File: src/rtl/pc_sequencer_if.sv
// pc_sequencer_if
//   Bundles the signals between the decode/pcnext side of the core and the PC
//   sequencer.
//   Signals:
//     stall      - current instruction not complete; the sequencer holds all state
//     pc_sel     - next-PC select: 00 INCREMENT, 01 BRANCH, 10 JUMP, 11 JR
//     is_true    - branch condition, meaningful only for BRANCH
//     pcnext_in  - control-transfer target computed by pcnext
//     pc         - address of the instruction being executed/fetched
//     in_delay   - current instruction is a branch delay slot
//     active     - core running (0 once halted)
//     retired    - completed-instruction count, wraps at 2^32
//   Modports:
//     master - the core side, which drives the control inputs
//     slave  - the sequencer, which drives pc/in_delay/active/retired
interface pc_sequencer_if;
  logic        stall;
  logic [1:0]  pc_sel;
  logic        is_true;
  logic [31:0] pcnext_in;
  logic [31:0] pc;
  logic        in_delay;
  logic        active;
  logic [31:0] retired;

  modport master (
    output stall, pc_sel, is_true, pcnext_in,
    input  pc, in_delay, active, retired
  );

  modport slave (
    input  stall, pc_sel, is_true, pcnext_in,
    output pc, in_delay, active, retired
  );
endinterface

File: src/rtl/pc_sequencer.sv
// pc_sequencer
//   Owns the architectural PC. It applies the MIPS branch delay slot, holds the PC
//   while the current instruction is stalled, and halts the core when a control
//   transfer targets HALT_ADDR. It also counts retired instructions.
//   Ports:
//     clk    - rising-edge clock
//     reset  - synchronous, active-high; overrides stall
//     bus    - pc_sequencer_if.slave (control inputs in, pc/in_delay/active/retired out)
//
//   state   | meaning
//   --------+-----------------------------------------------------------
//   S_RUN   | normal sequential execution; taken transfers latch target
//   S_DELAY | executing the delay slot; next completion jumps to target
//   S_HALT  | jumped to HALT_ADDR; everything frozen until reset
module pc_sequencer #(
  parameter logic [31:0] RESET_VECTOR = 32'hBFC0_0000,
  parameter logic [31:0] HALT_ADDR    = 32'h0000_0000
) (
  input  logic           clk,
  input  logic           reset,
  pc_sequencer_if.slave  bus
);

  typedef enum logic [1:0] {
    S_RUN   = 2'd0,
    S_DELAY = 2'd1,
    S_HALT  = 2'd2
  } state_t;

  state_t      r_state;
  logic [31:0] r_pc;
  logic [31:0] r_target;
  logic [31:0] r_retired;
  logic        r_in_delay;
  logic        r_active;
  logic        w_taken;

  assign w_taken = (bus.pc_sel == 2'b10) || (bus.pc_sel == 2'b11) ||
                   ((bus.pc_sel == 2'b01) && bus.is_true);

  // in_delay/active are kept as their own flops, updated alongside the state,
  // so every output comes straight from a register.
  always_ff @(posedge clk) begin
    if (reset) begin
      r_state    <= S_RUN;
      r_pc       <= RESET_VECTOR;
      r_target   <= 32'h0;
      r_retired  <= 32'h0;
      r_in_delay <= 1'b0;
      r_active   <= 1'b1;
    end else if (!bus.stall) begin
      case (r_state)
        S_RUN: begin
          r_pc      <= r_pc + 32'd4;
          r_retired <= r_retired + 32'd1;
          if (w_taken) begin
            r_target   <= bus.pcnext_in;
            r_state    <= S_DELAY;
            r_in_delay <= 1'b1;
          end
        end
        S_DELAY: begin
          // pc_sel is deliberately ignored here: a transfer in a delay slot has no effect.
          r_retired  <= r_retired + 32'd1;
          r_in_delay <= 1'b0;
          if (r_target == HALT_ADDR) begin
            r_pc     <= HALT_ADDR;
            r_state  <= S_HALT;
            r_active <= 1'b0;
          end else begin
            r_pc    <= r_target;
            r_state <= S_RUN;
          end
        end
        default: begin
          // S_HALT: frozen until reset, stall or not.
        end
      endcase
    end
  end

  assign bus.pc       = r_pc;
  assign bus.in_delay = r_in_delay;
  assign bus.active   = r_active;
  assign bus.retired  = r_retired;

endmodule

File: src/flat_wrapper.sv
// flat-port wrapper written by rule: the top's interface ports become plain ports
module pc_sequencer_flat 
#(
  parameter logic [31:0] RESET_VECTOR = 32'hBFC0_0000,
  parameter logic [31:0] HALT_ADDR    = 32'h0000_0000
)
  (clk, reset, bus_stall, bus_pc_sel, bus_is_true, bus_pcnext_in, bus_pc, bus_in_delay, bus_active, bus_retired);
  pc_sequencer_if bus_i ();
  input  logic clk;
  input  logic reset;
  input wire logic [$bits(bus_i.stall)-1:0] bus_stall;
  input wire logic [$bits(bus_i.pc_sel)-1:0] bus_pc_sel;
  input wire logic [$bits(bus_i.is_true)-1:0] bus_is_true;
  input wire logic [$bits(bus_i.pcnext_in)-1:0] bus_pcnext_in;
  output wire logic [$bits(bus_i.pc)-1:0] bus_pc;
  output wire logic [$bits(bus_i.in_delay)-1:0] bus_in_delay;
  output wire logic [$bits(bus_i.active)-1:0] bus_active;
  output wire logic [$bits(bus_i.retired)-1:0] bus_retired;
  assign bus_i.stall = bus_stall;
  assign bus_i.pc_sel = bus_pc_sel;
  assign bus_i.is_true = bus_is_true;
  assign bus_i.pcnext_in = bus_pcnext_in;
  assign bus_pc = bus_i.pc;
  assign bus_in_delay = bus_i.in_delay;
  assign bus_active = bus_i.active;
  assign bus_retired = bus_i.retired;
  pc_sequencer #(.RESET_VECTOR(RESET_VECTOR), .HALT_ADDR(HALT_ADDR)) u_core (.clk(clk), .reset(reset), .bus(bus_i));
endmodule
File: config.mk
export PLATFORM = ihp-sg13g2
export DESIGN_NAME = pc_sequencer_flat
export DESIGN_NICKNAME = d
export VERILOG_FILES = /design/src/rtl/pc_sequencer_if.sv /design/src/rtl/pc_sequencer.sv /design/src/flat_wrapper.sv
export SDC_FILE = /design/constraint.sdc
export NUM_CORES = 1
export LEC_CHECK = 0
export BUFFER_PORTS_ARGS = -buffer_cell sg13g2_buf_1
export CORE_ASPECT_RATIO = 0.6
export CORE_MARGIN = 30
export CORE_UTILIZATION = 52
export CTS_CLUSTER_SIZE = 6
export DETAILED_ROUTE_END_ITERATION = 12
export GPL_TIMING_DRIVEN = 1
export PLACE_DENSITY = 0.82
export SKIP_LAST_GASP = 1
export SLEW_MARGIN = 20
export SYNTH_ARGS = -nofsm -noshare
export SYNTH_HDL_FRONTEND = slang
export SYNTH_SLANG_ARGS = --single-unit
export TNS_END_PERCENT = 1
File: constraint.sdc
create_clock -name clk -period 3.24 [get_ports clk]
set_input_delay 0.648 -clock clk [delete_from_list [all_inputs] [get_ports clk]]
set_output_delay 0.648 -clock clk [all_outputs]
set_load 0.1 [all_outputs]
File: ihp-sg13g2_excerpts/config.mk
# From ihp-sg13g2/config.mk (excerpt)
# The design's config.mk overrides what is set with ?=.
export DONT_USE_CELLS += \
sg13g2_lgcp_1 \
sg13g2_sighold \
sg13g2_slgcp_1 \
sg13g2_dfrbp_2
export MIN_ROUTING_LAYER    ?= Metal2
export MAX_ROUTING_LAYER    ?= Metal5
File: ihp-sg13g2_excerpts/tech.lef
# From ihp-sg13g2/lef/sg13g2_tech.lef (excerpt)
LAYER Metal1
  TYPE ROUTING ;
  DIRECTION HORIZONTAL ;
  PITCH 0.42 ;
  WIDTH 0.16 ;
END Metal1
LAYER Metal2
  TYPE ROUTING ;
  DIRECTION VERTICAL ;
  PITCH 0.48 ;
  WIDTH 0.20 ;
END Metal2
LAYER Metal3
  TYPE ROUTING ;
  DIRECTION HORIZONTAL ;
  PITCH 0.42 ;
  WIDTH 0.20 ;
END Metal3
LAYER Metal4
  TYPE ROUTING ;
  DIRECTION VERTICAL ;
  PITCH 0.48 ;
  WIDTH 0.20 ;
END Metal4
LAYER Metal5
  TYPE ROUTING ;
  DIRECTION HORIZONTAL ;
  PITCH 0.42 ;
  WIDTH 0.20 ;
END Metal5
# From ihp-sg13g2/lef/sg13g2_stdcell.lef (excerpt)
SITE CoreSite
  CLASS CORE ;
  SIZE 0.48 BY 3.78 ;
END CoreSite
File: ihp-sg13g2_excerpts/setRC.tcl
# From ihp-sg13g2/setRC.tcl (excerpt)
# Resistance in kohm and capacitance in pF, per um of wire. Final timing uses extracted values instead.
set_layer_rc -layer Metal2 -resistance 2.53519E-03 -capacitance 1.69121E-04
set_layer_rc -layer Metal3 -resistance 1.54329E-03 -capacitance 1.82832E-04
set_layer_rc -layer Metal4 -resistance 6.31424E-04 -capacitance 1.66454E-04
set_layer_rc -layer Metal5 -resistance 6.84051E-04 -capacitance 8.57431E-05
set_wire_rc -signal -resistance 2.07259E-03 -capacitance 1.73072E-04
set_wire_rc -clock -resistance 2.48603E-03 -capacitance 1.44812E-04
File: ihp-sg13g2_excerpts/cells.lib
/* Parts of the Liberty data used for synthesis and timing (excerpt, values as in the source). It
   holds, for a selection of cell families, the type with the most instances after synthesis of run
   1. It also covers part of the worst setup path after synthesis of run 1. Delay tables are given
   for some arcs of that path. Of an arc's conditions, only those that set its delay on the path are
   kept. Other cells, attributes and tables are omitted. */
/* ihp-sg13g2/lib/sg13g2_stdcell_typ_1p20V_25C.lib */
library (sg13g2_stdcell_typ_1p20V_25C) {
  delay_model : table_lookup;
  capacitive_load_unit (1,pf);
  leakage_power_unit : "1pW";
  time_unit : "1ns";
  voltage_unit : "1V";
  input_threshold_pct_fall : 50;
  input_threshold_pct_rise : 50;
  nom_temperature : 25;
  nom_voltage : 1.2;
  output_threshold_pct_fall : 50;
  output_threshold_pct_rise : 50;
  slew_lower_threshold_pct_fall : 20;
  slew_lower_threshold_pct_rise : 20;
  slew_upper_threshold_pct_fall : 80;
  slew_upper_threshold_pct_rise : 80;
  operating_conditions (sg13g2_stdcell_typ_1p20V_25C) {
    process : 1;
    temperature : 25;
    voltage : 1.2;
  }
  lu_table_template (TIMING_DELAY_7x7ds1) {
    variable_1 : input_net_transition;
    variable_2 : total_output_net_capacitance;
  }
  cell (sg13g2_a21oi_1) {
    area : 9.072;
    cell_leakage_power : 114.477;
    pin (Y) {
      direction : "output";
      function : "!((A1*A2)+B1)";
    }
    pin (A1) {
      direction : "input";
      capacitance : 0.00301392;
      rise_capacitance : 0.00298592;
      fall_capacitance : 0.00304192;
    }
    pin (A2) {
      direction : "input";
      capacitance : 0.00304949;
      rise_capacitance : 0.00309582;
      fall_capacitance : 0.00300316;
    }
    pin (B1) {
      direction : "input";
      capacitance : 0.00287829;
      rise_capacitance : 0.0029488;
      fall_capacitance : 0.00280779;
    }
  }
  cell (sg13g2_dfrbpq_1) {
    area : 48.9888;
    cell_leakage_power : 510.516;
    pin (Q) {
      direction : "output";
      function : "IQ";
    }
    pin (CLK) {
      direction : "input";
      capacitance : 0.00276968;
      rise_capacitance : 0.00296935;
      fall_capacitance : 0.00253673;
    }
    pin (D) {
      direction : "input";
      capacitance : 0.00141962;
      rise_capacitance : 0.00140953;
      fall_capacitance : 0.00142972;
    }
    pin (RESET_B) {
      direction : "input";
      capacitance : 0.00508666;
      rise_capacitance : 0.00509659;
      fall_capacitance : 0.00507838;
    }
    ff (IQ,IQN) {
      clear : "RESET_B'";
      clocked_on : "CLK";
      next_state : "D";
    }
  }
  cell (sg13g2_mux2_1) {
    area : 18.144;
    pin (X) {
      direction : "output";
      function : "(!S*A0)+(S*A1)";
      timing () {
        related_pin : "S";
        timing_sense : negative_unate;
        timing_type : combinational;
        when : "(A0 * !A1)";
        cell_fall (TIMING_DELAY_7x7ds1) {
          index_1 ("0.0186, 0.0966, 0.174, 0.3294, 0.6408, 1.263, 2.5074");
          index_2 ("0.001, 0.0234, 0.039, 0.0648, 0.108, 0.18, 0.3");
          values ( \
            "0.138607, 0.204684, 0.240811, 0.299048, 0.395457, 0.555442, 0.821987", \
            "0.171992, 0.237997, 0.274246, 0.332492, 0.428918, 0.58914, 0.855724", \
            "0.193266, 0.259153, 0.295551, 0.353757, 0.450214, 0.610351, 0.876965", \
            "0.223782, 0.289763, 0.326061, 0.384371, 0.480781, 0.640974, 0.90745", \
            "0.268417, 0.334422, 0.370815, 0.429111, 0.525507, 0.685743, 0.952196", \
            "0.330238, 0.396961, 0.433315, 0.491585, 0.588106, 0.748273, 1.01484", \
            "0.412935, 0.481315, 0.517845, 0.576458, 0.672935, 0.833431, 1.0999" \
          );
        }
      }
    }
    pin (A0) {
      direction : "input";
      capacitance : 0.00278055;
      rise_capacitance : 0.00282301;
      fall_capacitance : 0.00273808;
    }
    pin (A1) {
      direction : "input";
      capacitance : 0.00288461;
      rise_capacitance : 0.0029269;
      fall_capacitance : 0.00284232;
    }
    pin (S) {
      direction : "input";
      capacitance : 0.00505031;
      rise_capacitance : 0.00509659;
      fall_capacitance : 0.00500403;
    }
  }
  cell (sg13g2_nand2_1) {
    area : 7.2576;
    cell_leakage_power : 81.2456;
    pin (Y) {
      direction : "output";
      function : "!(A*B)";
    }
    pin (A) {
      direction : "input";
      capacitance : 0.00288593;
      rise_capacitance : 0.00292764;
      fall_capacitance : 0.00284422;
    }
    pin (B) {
      direction : "input";
      capacitance : 0.00297812;
      rise_capacitance : 0.00309603;
      fall_capacitance : 0.0028602;
    }
  }
  cell (sg13g2_nor2_1) {
    area : 7.2576;
    cell_leakage_power : 82.9235;
    pin (Y) {
      direction : "output";
      function : "!(A+B)";
    }
    pin (A) {
      direction : "input";
      capacitance : 0.00304068;
      rise_capacitance : 0.00301218;
      fall_capacitance : 0.00306918;
    }
    pin (B) {
      direction : "input";
      capacitance : 0.00291906;
      rise_capacitance : 0.00299277;
      fall_capacitance : 0.00284534;
    }
  }
  cell (sg13g2_nor4_2) {
    area : 21.7728;
    pin (Y) {
      direction : "output";
      function : "!(A+B+C+D)";
      timing () {
        related_pin : "D";
        timing_sense : negative_unate;
        timing_type : combinational;
        cell_rise (TIMING_DELAY_7x7ds1) {
          index_1 ("0.0186, 0.0966, 0.174, 0.3294, 0.6408, 1.263, 2.5074");
          index_2 ("0.001, 0.0468, 0.078, 0.1296, 0.216, 0.36, 0.6");
          values ( \
            "0.0622659, 0.339914, 0.524625, 0.829638, 1.33947, 2.18925, 3.60652", \
            "0.0865372, 0.365531, 0.550956, 0.856861, 1.36738, 2.21835, 3.6346", \
            "0.10441, 0.392836, 0.578081, 0.88404, 1.39485, 2.24543, 3.66182", \
            "0.129409, 0.45039, 0.636735, 0.941819, 1.453, 2.30386, 3.72115", \
            "0.166101, 0.55329, 0.753328, 1.06395, 1.57442, 2.42375, 3.84058", \
            "0.220015, 0.705173, 0.942359, 1.28658, 1.81679, 2.66525, 4.07752", \
            "0.301002, 0.919793, 1.21571, 1.63282, 2.23821, 3.14494, 4.57077" \
          );
        }
      }
    }
    pin (A) {
      direction : "input";
      capacitance : 0.00575888;
      rise_capacitance : 0.00569235;
      fall_capacitance : 0.0058254;
    }
    pin (B) {
      direction : "input";
      capacitance : 0.00571716;
      rise_capacitance : 0.00569981;
      fall_capacitance : 0.0057345;
    }
    pin (C) {
      direction : "input";
      capacitance : 0.00567206;
      rise_capacitance : 0.00570015;
      fall_capacitance : 0.00564397;
    }
    pin (D) {
      direction : "input";
      capacitance : 0.00553397;
      rise_capacitance : 0.00571868;
      fall_capacitance : 0.00534926;
    }
  }
  cell (sg13g2_or2_1) {
    area : 9.072;
    pin (X) {
      direction : "output";
      function : "(A+B)";
      timing () {
        related_pin : "B";
        timing_sense : positive_unate;
        timing_type : combinational;
        cell_fall (TIMING_DELAY_7x7ds1) {
          index_1 ("0.0186, 0.0966, 0.174, 0.3294, 0.6408, 1.263, 2.5074");
          index_2 ("0.001, 0.0234, 0.039, 0.0648, 0.108, 0.18, 0.3");
          values ( \
            "0.0860163, 0.150795, 0.186651, 0.244755, 0.340859, 0.500857, 0.767174", \
            "0.117977, 0.183621, 0.219802, 0.277703, 0.373874, 0.533891, 0.800031", \
            "0.140645, 0.207804, 0.244218, 0.302437, 0.398807, 0.558768, 0.825166", \
            "0.173712, 0.24389, 0.280525, 0.338969, 0.435678, 0.595908, 0.862273", \
            "0.219241, 0.296161, 0.333912, 0.39195, 0.488291, 0.648049, 0.914875", \
            "0.278542, 0.368128, 0.406942, 0.465618, 0.561354, 0.720658, 0.987016", \
            "0.355177, 0.464747, 0.507278, 0.568846, 0.667107, 0.827075, 1.09223" \
          );
        }
      }
    }
    pin (A) {
      direction : "input";
      capacitance : 0.00246875;
      rise_capacitance : 0.0024593;
      fall_capacitance : 0.00247819;
    }
    pin (B) {
      direction : "input";
      capacitance : 0.00229712;
      rise_capacitance : 0.00234896;
      fall_capacitance : 0.00224527;
    }
  }
}
---- Word level (Yosys, flattened, before mapping) ----
Cells that the tools add are included.
storage, ports and cells
  register bits ........................... 100
  input port bits ......................... 38
  output and inout bits ................... 66
  word-level logic and storage cells ...... 33
cells by class
  add/sub/neg operators ................... 2
  mux-type cells .......................... 7
  reductions and logical operators ........ 12
  equal/unequal tests ..................... 5
  bitwise operators ....................... 1
operator list
  cell                                                                     count
  32-bit case mux with 2 select lines                                      1
  32-bit by 1-bit adder with 32-bit output, second input constant          1
  32-bit by 3-bit adder with 32-bit output, second input constant          1
  32-bit zero test                                                         1
  32-bit 2-to-1 mux                                                        1
  3-bit AND reduction                                                      3
  2-bit by 1-bit equality test with 1-bit output, second input constant    2
  2-bit equality test, second input constant                               2
  2-bit 2-to-1 mux                                                         2
  2-bit case mux with 2 select lines                                       1
  2-bit AND reduction                                                      2
  2-bit zero test                                                          1
  1-bit logical OR                                                         2
  2-bit by 1-bit inequality test with 1-bit output, second input constant  1
  1-bit case mux with 2 select lines                                       1
  2-bit nonzero test                                                       1
  2-bit OR reduction                                                       1
  1-bit logical AND                                                        1
  1-bit 2-to-1 mux                                                         1
  1-bit NOT                                                                1

---- Depth between registers and ports, before layout ----
Gate-level depths: netlist of run 1.
  depth in word-level cells ............... 5
  mapped depth ............................ 8
  gate-level depth less buffers ........... 5

---- Worst setup path before layout of run 1 ----
Ideal clock, no wire load.
  path kind ............................... input -> register
  start point ............................. input bus_stall
  end point ............................... register u_core.r_retired[31] (netlist: u_core.bus.retired[31])
  library setup time ...................... 0.122 ns
  arrival ................................. 1.562 ns
  path buffers ............................ 2
  required time ........................... 3.118 ns
  path slack .............................. 1.556 ns
  stages .................................. 7
  cells stage by stage .................... or2_1 > buf_4 > nor3_2 > nand4_1 > buf_4 > nor4_2 > mux2_1
on the way
  longest elaborated chain between the ends .. 2
RTL lines
  element                        line                source
  from (decl)                    flat_wrapper.sv:11  input wire logic [$bits(bus_i.stall)-1:0] bus_stall;
  1-bit NOT (no line)            n/a
  2-bit AND reduction (no line)  n/a
  to (signal assigned)           pc_sequencer.sv:55  r_retired <= r_retired + 32'd1;
  to (signal assigned)           pc_sequencer.sv:64  r_retired <= r_retired + 32'd1;
  to (decl)                      pc_sequencer.sv:33  logic [31:0] r_retired;
Every way passes these cells.
A chain may end at the register's enable or synchronous reset.

---- Final worst setup path of run 1 ----
Ends and elaborated chain as after synthesis.

---- The excerpt's cells in the synthesized netlist of run 1 ----
instances and area
  cell type                      count  area of all instances (µm²)
  nand2_1                        102    740.3
  dfrbpq_1                       99     4849.9
  a21oi_1                        54     489.9
  nor2_1                         52     377.4
  or2_1                          9      81.6
  mux2_1                         6      108.9
  nor4_2                         4      87.1
  types not in the excerpt (26)  279    2866.6
  total                          605    9601.7

---- Slew, load and delay along the worst setup path after synthesis of run 1 ----
Ideal clock, no wire load.
start of the path
  path kind ............................... input -> register
  arrival at the input port ............... 0.6480 ns
arcs
  cell type  timing arc  edges         slew at the input (ns)  load (pF)  cell delay (ns)
  or2_1      B to X      fall to fall  0.0000                  0.0036     0.0857
  buf_4      A to X      fall to fall  0.0298                  0.0311     0.0888
  nor3_2     B to Y      fall to rise  0.0386                  0.0268     0.1868
  nand4_1    B to Y      rise to fall  0.2211                  0.0036     0.1469
  buf_4      A to X      fall to fall  0.1082                  0.0378     0.1296
  nor4_2     D to Y      fall to rise  0.0456                  0.0051     0.0955
  mux2_1     S to X      rise to fall  0.1221                  0.0014     0.1803
end of the path
  arrival ................................. 1.5615 ns
  required time ........................... 3.1178 ns
  path slack .............................. 1.5563 ns

==> reports/summary.json, run 1 <==
{
  "status": {"value": "finished, violations left"},
  "violations": {"value": "max-fanout violations"},
  "number_of_antenna_violations_at_the_first_check_in_global_routing": {"value": 0},
  "place_ws": {"value": 0.958, "unit": "ns"},
  "power_per_cell_area": {"value": 262, "unit": "nW/um2"},
  "cts_resized": {"value": 0},
  "postCtsHoldBufs": {"value": 0},
  "netlist.top_cell.by_area": {"value": "sg13g2_dfrbpq_1"},
  "setup_repair_after_global_routing_missed_its_margin": {"value": "no"},
  "clockRootBuffer": {"value": "sg13g2_buf_8"},
  "flow.area_growth_from_synthesis": {"value": 23.6, "unit": "%"},
  "dieWidth": {"value": 235, "unit": "um"},
  "post-cts-setup-buffers": {"value": 0},
  "total_power": {"value": 3.11, "unit": "mW"},
  "clock_latency": {"value": 0.30, "unit": "ns"},
  "synth_commonest_cells": {"value": "sg13g2_nand2_1, sg13g2_dfrbpq_1, sg13g2_a21oi_1, sg13g2_nor2_1, sg13g2_o21ai_1"},
  "grt.overflow.total": {"value": 0},
  "crit_path_max_fanout": {"value": 8},
  "post-synth-top-count-cell": {"value": "sg13g2_nand2_1"},
  "drt_first_iter_violations": {"value": 297},
  "arrival": {"value": 2.17, "unit": "ns"},
  "finalCritPeriodShare": {"value": 61.4, "unit": "%"},
  "diodes": {"value": 0},
  "antenna_violating_nets_left": {"value": 0},
  "die_area": {"value": 38900, "unit": "um2"},
  "final_nets": {"value": 864},
  "dominantRegCellSynth": {"value": "sg13g2_dfrbpq_1"},
  "maximum_number_of_pins_on_one_net_before_global_route_repair": {"value": 17},
  "end_kind": {"value": "flip-flop"},
  "ctsLongestPathBuffers": {"value": 2},
  "ys_seq_elements": {"value": 99},
  "synth_top_area_share": {"value": 50.5, "unit": "%"},
  "timing.final.hold_violations": {"value": 0},
  "worstMarginPinSlew": {"value": 0.466, "unit": "ns"},
  "tapCellCount": {"value": 0},
  "post_placement_cell_area": {"value": 11000, "unit": "um2"},
  "vias_per_cell": {"value": 6.07},
  "power.leakage": {"value": 427, "unit": "nW"},
  "dr_total_vias": {"value": 5080},
  "number_of_placed_instances_taps_included": {"value": 807},
  "grt_usage": {"value": 7.95, "unit": "%"},
  "syn_inst": {"value": 605},
  "reg2reg_setup_slack": {"value": 1.28, "unit": "ns"},
  "drv.max_cap_violation_count": {"value": 0},
  "htree_levels": {"value": 4},
  "placement.io_buffers": {"value": 103},
  "clock.fmax": {"value": 503, "unit": "MHz"},
  "netlist_area": {"value": 9600, "unit": "um2"},
  "hold_ws": {"value": 0.308, "unit": "ns"},
  "finish.utilization": {"value": 66.5, "unit": "%"},
  "drtPass1Iterations": {"value": 5},
  "floorplan_row_count": {"value": 27},
  "floorplan.io_pins": {"value": 104},
  "pins_over_their_fanout_limit": {"value": 1},
  "tritoncts_num_sinks": {"value": 99},
  "yosys_warnings": {"value": 1},
  "startpoint_type": {"value": "input port"},
  "finalWeightedCongestion": {"value": 0.529},
  "clkSlewWorstSetupHoldPaths": {"value": 0.03, "unit": "ns"},
  "place.detailed.hpwl": {"value": 18900, "unit": "um"},
  "wl": {"value": 23300, "unit": "um"},
  "layout_setup_ws": {"value": 1.25, "unit": "ns"},
  "die_y": {"value": 165, "unit": "um"},
  "final_design_area_no_fill": {"value": 11900, "unit": "um2"},
  "timing.final.setup_violations": {"value": 0},
  "slew_violations": {"value": 0},
  "layout-drive-gt1-share": {"value": 3.58, "unit": "%"},
  "slew-limit-headroom": {"value": 81.4, "unit": "%"},
  "totalNegativeSetupSlack": {"value": 0, "unit": "ns"},
  "yosys-top-cells-area": {"value": "sg13g2_dfrbpq_1, sg13g2_nand2_1, sg13g2_a21oi_1"},
  "route.detailed.drc": {"value": 0},
  "hold_path.class": {"value": "flip-flop to flip-flop"},
  "grt_pass1_vias": {"value": 5040},
  "cts_inserted_buffers": {"value": 17},
  "worst_setup_path_class": {"value": "input port to flip-flop"},
  "finish.cell_count_without_fillers": {"value": 837},
  "synth.distinct_cells": {"value": 33},
  "clock_tree_from_tritoncts": {"value": "built"},
  "syn_avg_cell_area": {"value": 15.9, "unit": "um2"},
  "wl_per_instance": {"value": 27.9, "unit": "um"},
  "grt_first_pass_wirelength": {"value": 35100, "unit": "um"},
  "core_region_area": {"value": 17800, "unit": "um2"},
  "vdd_ir_drop_max": {"value": 3.56, "unit": "mV"},
  "initial_core_util": {"value": 53.8, "unit": "%"},
  "synth.yosys.seq_area_share": {"value": 50.5, "unit": "%"},
  "fin_crit": {"value": 1.99, "unit": "ns"},
  "worst_clock_skew": {"value": 0.00599, "unit": "ns"},
  "cp.required": {"value": 3.42, "unit": "ns"}
}
==> worst paths after layout <==
kind	from	endpoint	cells past startpoint
worst max-delay path	bus_stall	u_core.bus.retired[31]	7
worst min-delay path	u_core.bus.active	u_core.bus.active	1
worst max register to register	u_core.r_state[0]	u_core.bus.pc[22]	7
worst min register to register	u_core.bus.active	u_core.bus.active	1
==> where the power goes <==
group / total, mW / switching (mW) / internal, mW
clock: 1.12 / 0.371 / 0.751
sequential: 1.73 / 0.0336 / 1.70
combinational: 0.257 / 0.195 / 0.0616
total: 3.11 / 0.599 / 2.51
==> flip-flops by register name, indices dropped and copies added (netlist names) <==
| register | cells |
|---|---|
| u_core.r_state | 2 |
| u_core.r_target | 32 |
| u_core.bus.active | 1 |
| u_core.bus.pc | 32 |
| u_core.bus.retired | 32 |
==> logic make-up (layout without fill, tap and decap cells) <==
kind of cell    count (synthesis)  after routing  synth area share (%)
simple gates                  304            304                  28.7
flops                          99             99                  50.5
other cells                     1             99                0.0756
xor+xnor                       21             21                  3.17
buf+inv                        58            192                  4.33
compound gates                116            116                  12.0
mux                             6              6                  1.13
==> metal layers <==
metal | wire, um | up-vias | share of wire [%] | global-route usage (%)
Metal1 | - | 2533 | - | -
Metal4 | 946 | 4 | 4.1 | 0.161
Metal5 | 6 | - | 0.026 | 0
Metal3 | 10600 | 200 | 46 | 13.0
Metal2 | 11800 | 2343 | 50 | 19.4
==> placed cells by master (no fill, tap or decap), drive strengths merged, types with 8 or more instances in the layout <==
cell type,count
nor2,53
buf,162
o21ai,37
a21o,10
inv,30
tiehi,99
nor3,25
a21oi,54
nor2b,8
dfrbpq,99
a221oi,11
nand4,18
nor4,14
and2,11
or2,9
nand2b,9
xor2,15
nand3,25
nand2,102
and4,11
==> critical path, cell delays in order <==
cell and delay (ns):
sg13g2_buf_1 0.09, sg13g2_or2_1 0.20, sg13g2_nor3_2 0.28, sg13g2_nand4_1 0.44
sg13g2_buf_1 0.21, sg13g2_nor4_2 0.13, sg13g2_mux2_1 0.19
==> area by class of cell <==
class,instances,area (um2)
clock buffers,17,749
clock inverters,13,70.8
fillers,904,5970
inverters,17,92.5
multi-input cells,447,4330
flip-flops and latches,99,4850
tie cells,99,719
repair buffers,145,1060
Note: power is estimated with default switching activity, not from simulation.
==> run 2, diff against run 1 <==
CORE_UTILIZATION = 51   (was 52)
PLACE_DENSITY = 0.84   (was 0.82)
clock period = 1.6 ns   (was 3.24 ns; I/O delays follow)
==> reports/summary.json, run 2 (synthesis results as in run 1) <==
{
  "status": {"value": "finished, violations left"},
  "violations": {"value": "max-fanout violations"},
  "floorplan_row_count": {"value": 28},
  "dr_total_vias": {"value": 5196},
  "die_area": {"value": 39400, "unit": "um2"},
  "grt_usage": {"value": 7.98, "unit": "%"},
  "finish.utilization": {"value": 65.0, "unit": "%"},
  "route.detailed.drc": {"value": 0},
  "clkSlewWorstSetupHoldPaths": {"value": 0.03, "unit": "ns"},
  "maximum_number_of_pins_on_one_net_before_global_route_repair": {"value": 17},
  "clock_latency": {"value": 0.30, "unit": "ns"},
  "proportion_of_power_drawn_by_flip_flops_and_latches": {"value": 55.1, "unit": "%"},
  "timing.final.hold_violations": {"value": 0},
  "end_kind": {"value": "flip-flop"},
  "drtPass1Iterations": {"value": 4},
  "postCtsHoldBufs": {"value": 0},
  "setup_repair_after_global_routing_missed_its_margin": {"value": "no"},
  "pins_over_their_fanout_limit": {"value": 1},
  "timing.final.setup_violations": {"value": 0},
  "worstMarginPinSlew": {"value": 0.468, "unit": "ns"},
  "power.combinational.fraction": {"value": 8.5, "unit": "%"},
  "tritoncts_num_sinks": {"value": 99},
  "die_y": {"value": 166, "unit": "um"},
  "clockRootBuffer": {"value": "sg13g2_buf_8"},
  "slew_violations": {"value": 0},
  "cts_inserted_buffers": {"value": 17},
  "crit_path_max_fanout": {"value": 7},
  "final_nets": {"value": 889},
  "antenna_violating_nets_left": {"value": 0},
  "critical_path.reg2reg.startpoint": {"value": "u_core.bus.pc[5]"},
  "wl": {"value": 23500, "unit": "um"},
  "post-cts-setup-buffers": {"value": 0},
  "worstHoldPathCells": {"value": 3},
  "placement.io_buffers": {"value": 103},
  "place.detailed.hpwl": {"value": 19100, "unit": "um"},
  "reg2reg_setup_slack": {"value": 0.09, "unit": "ns"},
  "core_region_area": {"value": 18700, "unit": "um2"},
  "dieWidth": {"value": 237, "unit": "um"},
  "drt_first_iter_violations": {"value": 227},
  "worstHoldStart": {"value": "bus_pcnext_in[3]"},
  "drv.max_cap_violation_count": {"value": 0},
  "clock.fmax": {"value": 661, "unit": "MHz"},
  "startpoint_type": {"value": "flip-flop"},
  "grt_pass1_vias": {"value": 5205},
  "cp.required": {"value": 1.75, "unit": "ns"},
  "tapCellCount": {"value": 0},
  "number_of_antenna_violations_at_the_first_check_in_global_routing": {"value": 0},
  "power_per_cell_area": {"value": 524, "unit": "nW/um2"},
  "vias_per_cell": {"value": 6.01},
  "initial_core_util": {"value": 51.4, "unit": "%"},
  "r2r.worst_path.cells": {"value": 5},
  "power_share_of_the_clock_group": {"value": 36.4, "unit": "%"},
  "p_sw_share": {"value": 19.5, "unit": "%"},
  "fin_crit": {"value": 1.51, "unit": "ns"},
  "worst_setup_path_class": {"value": "flip-flop to flip-flop"},
  "commonest_non_fill_non_tap_cell_in_the_layout": {"value": "sg13g2_buf_1"},
  "grt_first_pass_wirelength": {"value": 36200, "unit": "um"},
  "hold_ws": {"value": 0.189, "unit": "ns"},
  "wl_per_instance": {"value": 27.2, "unit": "um"},
  "diodes": {"value": 0},
  "min_to": {"value": "u_core.r_target[3]"},
  "layout-drive-gt1-share": {"value": 5.79, "unit": "%"},
  "ctsLongestPathBuffers": {"value": 2},
  "floorplan.io_pins": {"value": 104},
  "internal_power": {"value": 5.12, "unit": "mW"},
  "power.leakage": {"value": 472, "unit": "nW"},
  "vdd_ir_drop_max": {"value": 12.2, "unit": "mV"},
  "sw_pwr": {"value": 1.24, "unit": "mW"},
  "grt.overflow.total": {"value": 0},
  "cts_resized": {"value": 0},
  "slew-limit-headroom": {"value": 81.3, "unit": "%"},
  "clock_tree_from_tritoncts": {"value": "built"},
  "flow.area_growth_from_synthesis": {"value": 26.5, "unit": "%"},
  "worstReg2RegEnd": {"value": "u_core.bus.pc[30]"},
  "finalCritPeriodShare": {"value": 94.5, "unit": "%"},
  "htree_levels": {"value": 4},
  "finalWeightedCongestion": {"value": 0.528},
  "worst_clock_skew": {"value": 0.00936, "unit": "ns"},
  "layout_common_cells": {"value": "sg13g2_buf_1, sg13g2_nand2_1, sg13g2_tiehi, sg13g2_dfrbpq_1, sg13g2_a21oi_1"},
  "hold_path.class": {"value": "input port to flip-flop"},
  "arrival": {"value": 1.67, "unit": "ns"}
}
-- run 2: cell count changes in the layout (fill, tap and decap cells not counted), sizes merged --
| cell | before | now |
|---|---|---|
| buf | 162 | 189 |
-- run 2: worst max-delay path, stage by stage (launching register included) --
cell             delay [ns]
sg13g2_dfrbpq_1        0.25
sg13g2_and4_1          0.23
sg13g2_nand4_1         0.25
sg13g2_nor4_2          0.29
sg13g2_mux2_1          0.23
sg13g2_a221oi_1        0.11
-- run 2: through the flow --
stage / setup WS (ns) / cell area, um2 / instances / setup TNS (ns) / total power, mW
floorplan: -0.00680 / 10300 / 703 / -0.00680 / 3.90
global placement: 0.153 / 11300 / 832 / 0 / 4.05
detailed placement: 0.0622 / 11300 / 832 / 0 / 4.07
CTS: 0.121 / 12100 / 864 / 0 / 6.39
global route: 0.0121 / 12100 / 864 / 0 / 6.53
finish: 0.0882 / 12100 / 864 / 0 / 6.36
-- run 2: metal layers --
metal   part of all wire (%)  global-route usage [%]  wire [um]  vias up
Metal3                    44                    12.8      10400      225
Metal5                 0.043                       0         10        -
Metal4                   4.9                   0.131       1160        2
Metal2                    51                    19.6      12000     2375
Metal1                     -                       -          -     2594
-- run 2: worst max path at each step --
stage	startpoint	endpoint	slack (ns)	cells past startpoint
3_5_place_dp	bus_stall	u_core.bus.retired[31]	0.06	7
3_3_place_gp	bus_stall	u_core.bus.retired[26]	0.15	8
6_report	u_core.bus.pc[5]	u_core.bus.pc[30]	0.09	5
2_1_floorplan	u_core.bus.pc[10]	u_core.bus.pc[30]	-0.007	6
5_1_grt	u_core.bus.retired[5]	u_core.bus.retired[26]	0.01	7
4_1_cts	u_core.bus.pc[5]	u_core.bus.pc[30]	0.12	5
-- run 2: cell type report --
type                    count  area, um2
fillers                   932       6550
flip-flops and latches     99       4860
multi-input cells         447       4330
repair buffers            170       1310
clock buffers              19        764
tie cells                  99        719
inverters                  17       92.5
clock inverters            13       70.8
-- run 2: power groups by stage --
stage	Clock, mW	Combinational (mW)	Sequential [mW]
global placement	0	0.522	3.53
finish	2.32	0.541	3.51
detailed placement	0	0.532	3.53
floorplan	0	0.226	3.67
CTS	2.35	0.536	3.50
global route	2.43	0.585	3.51
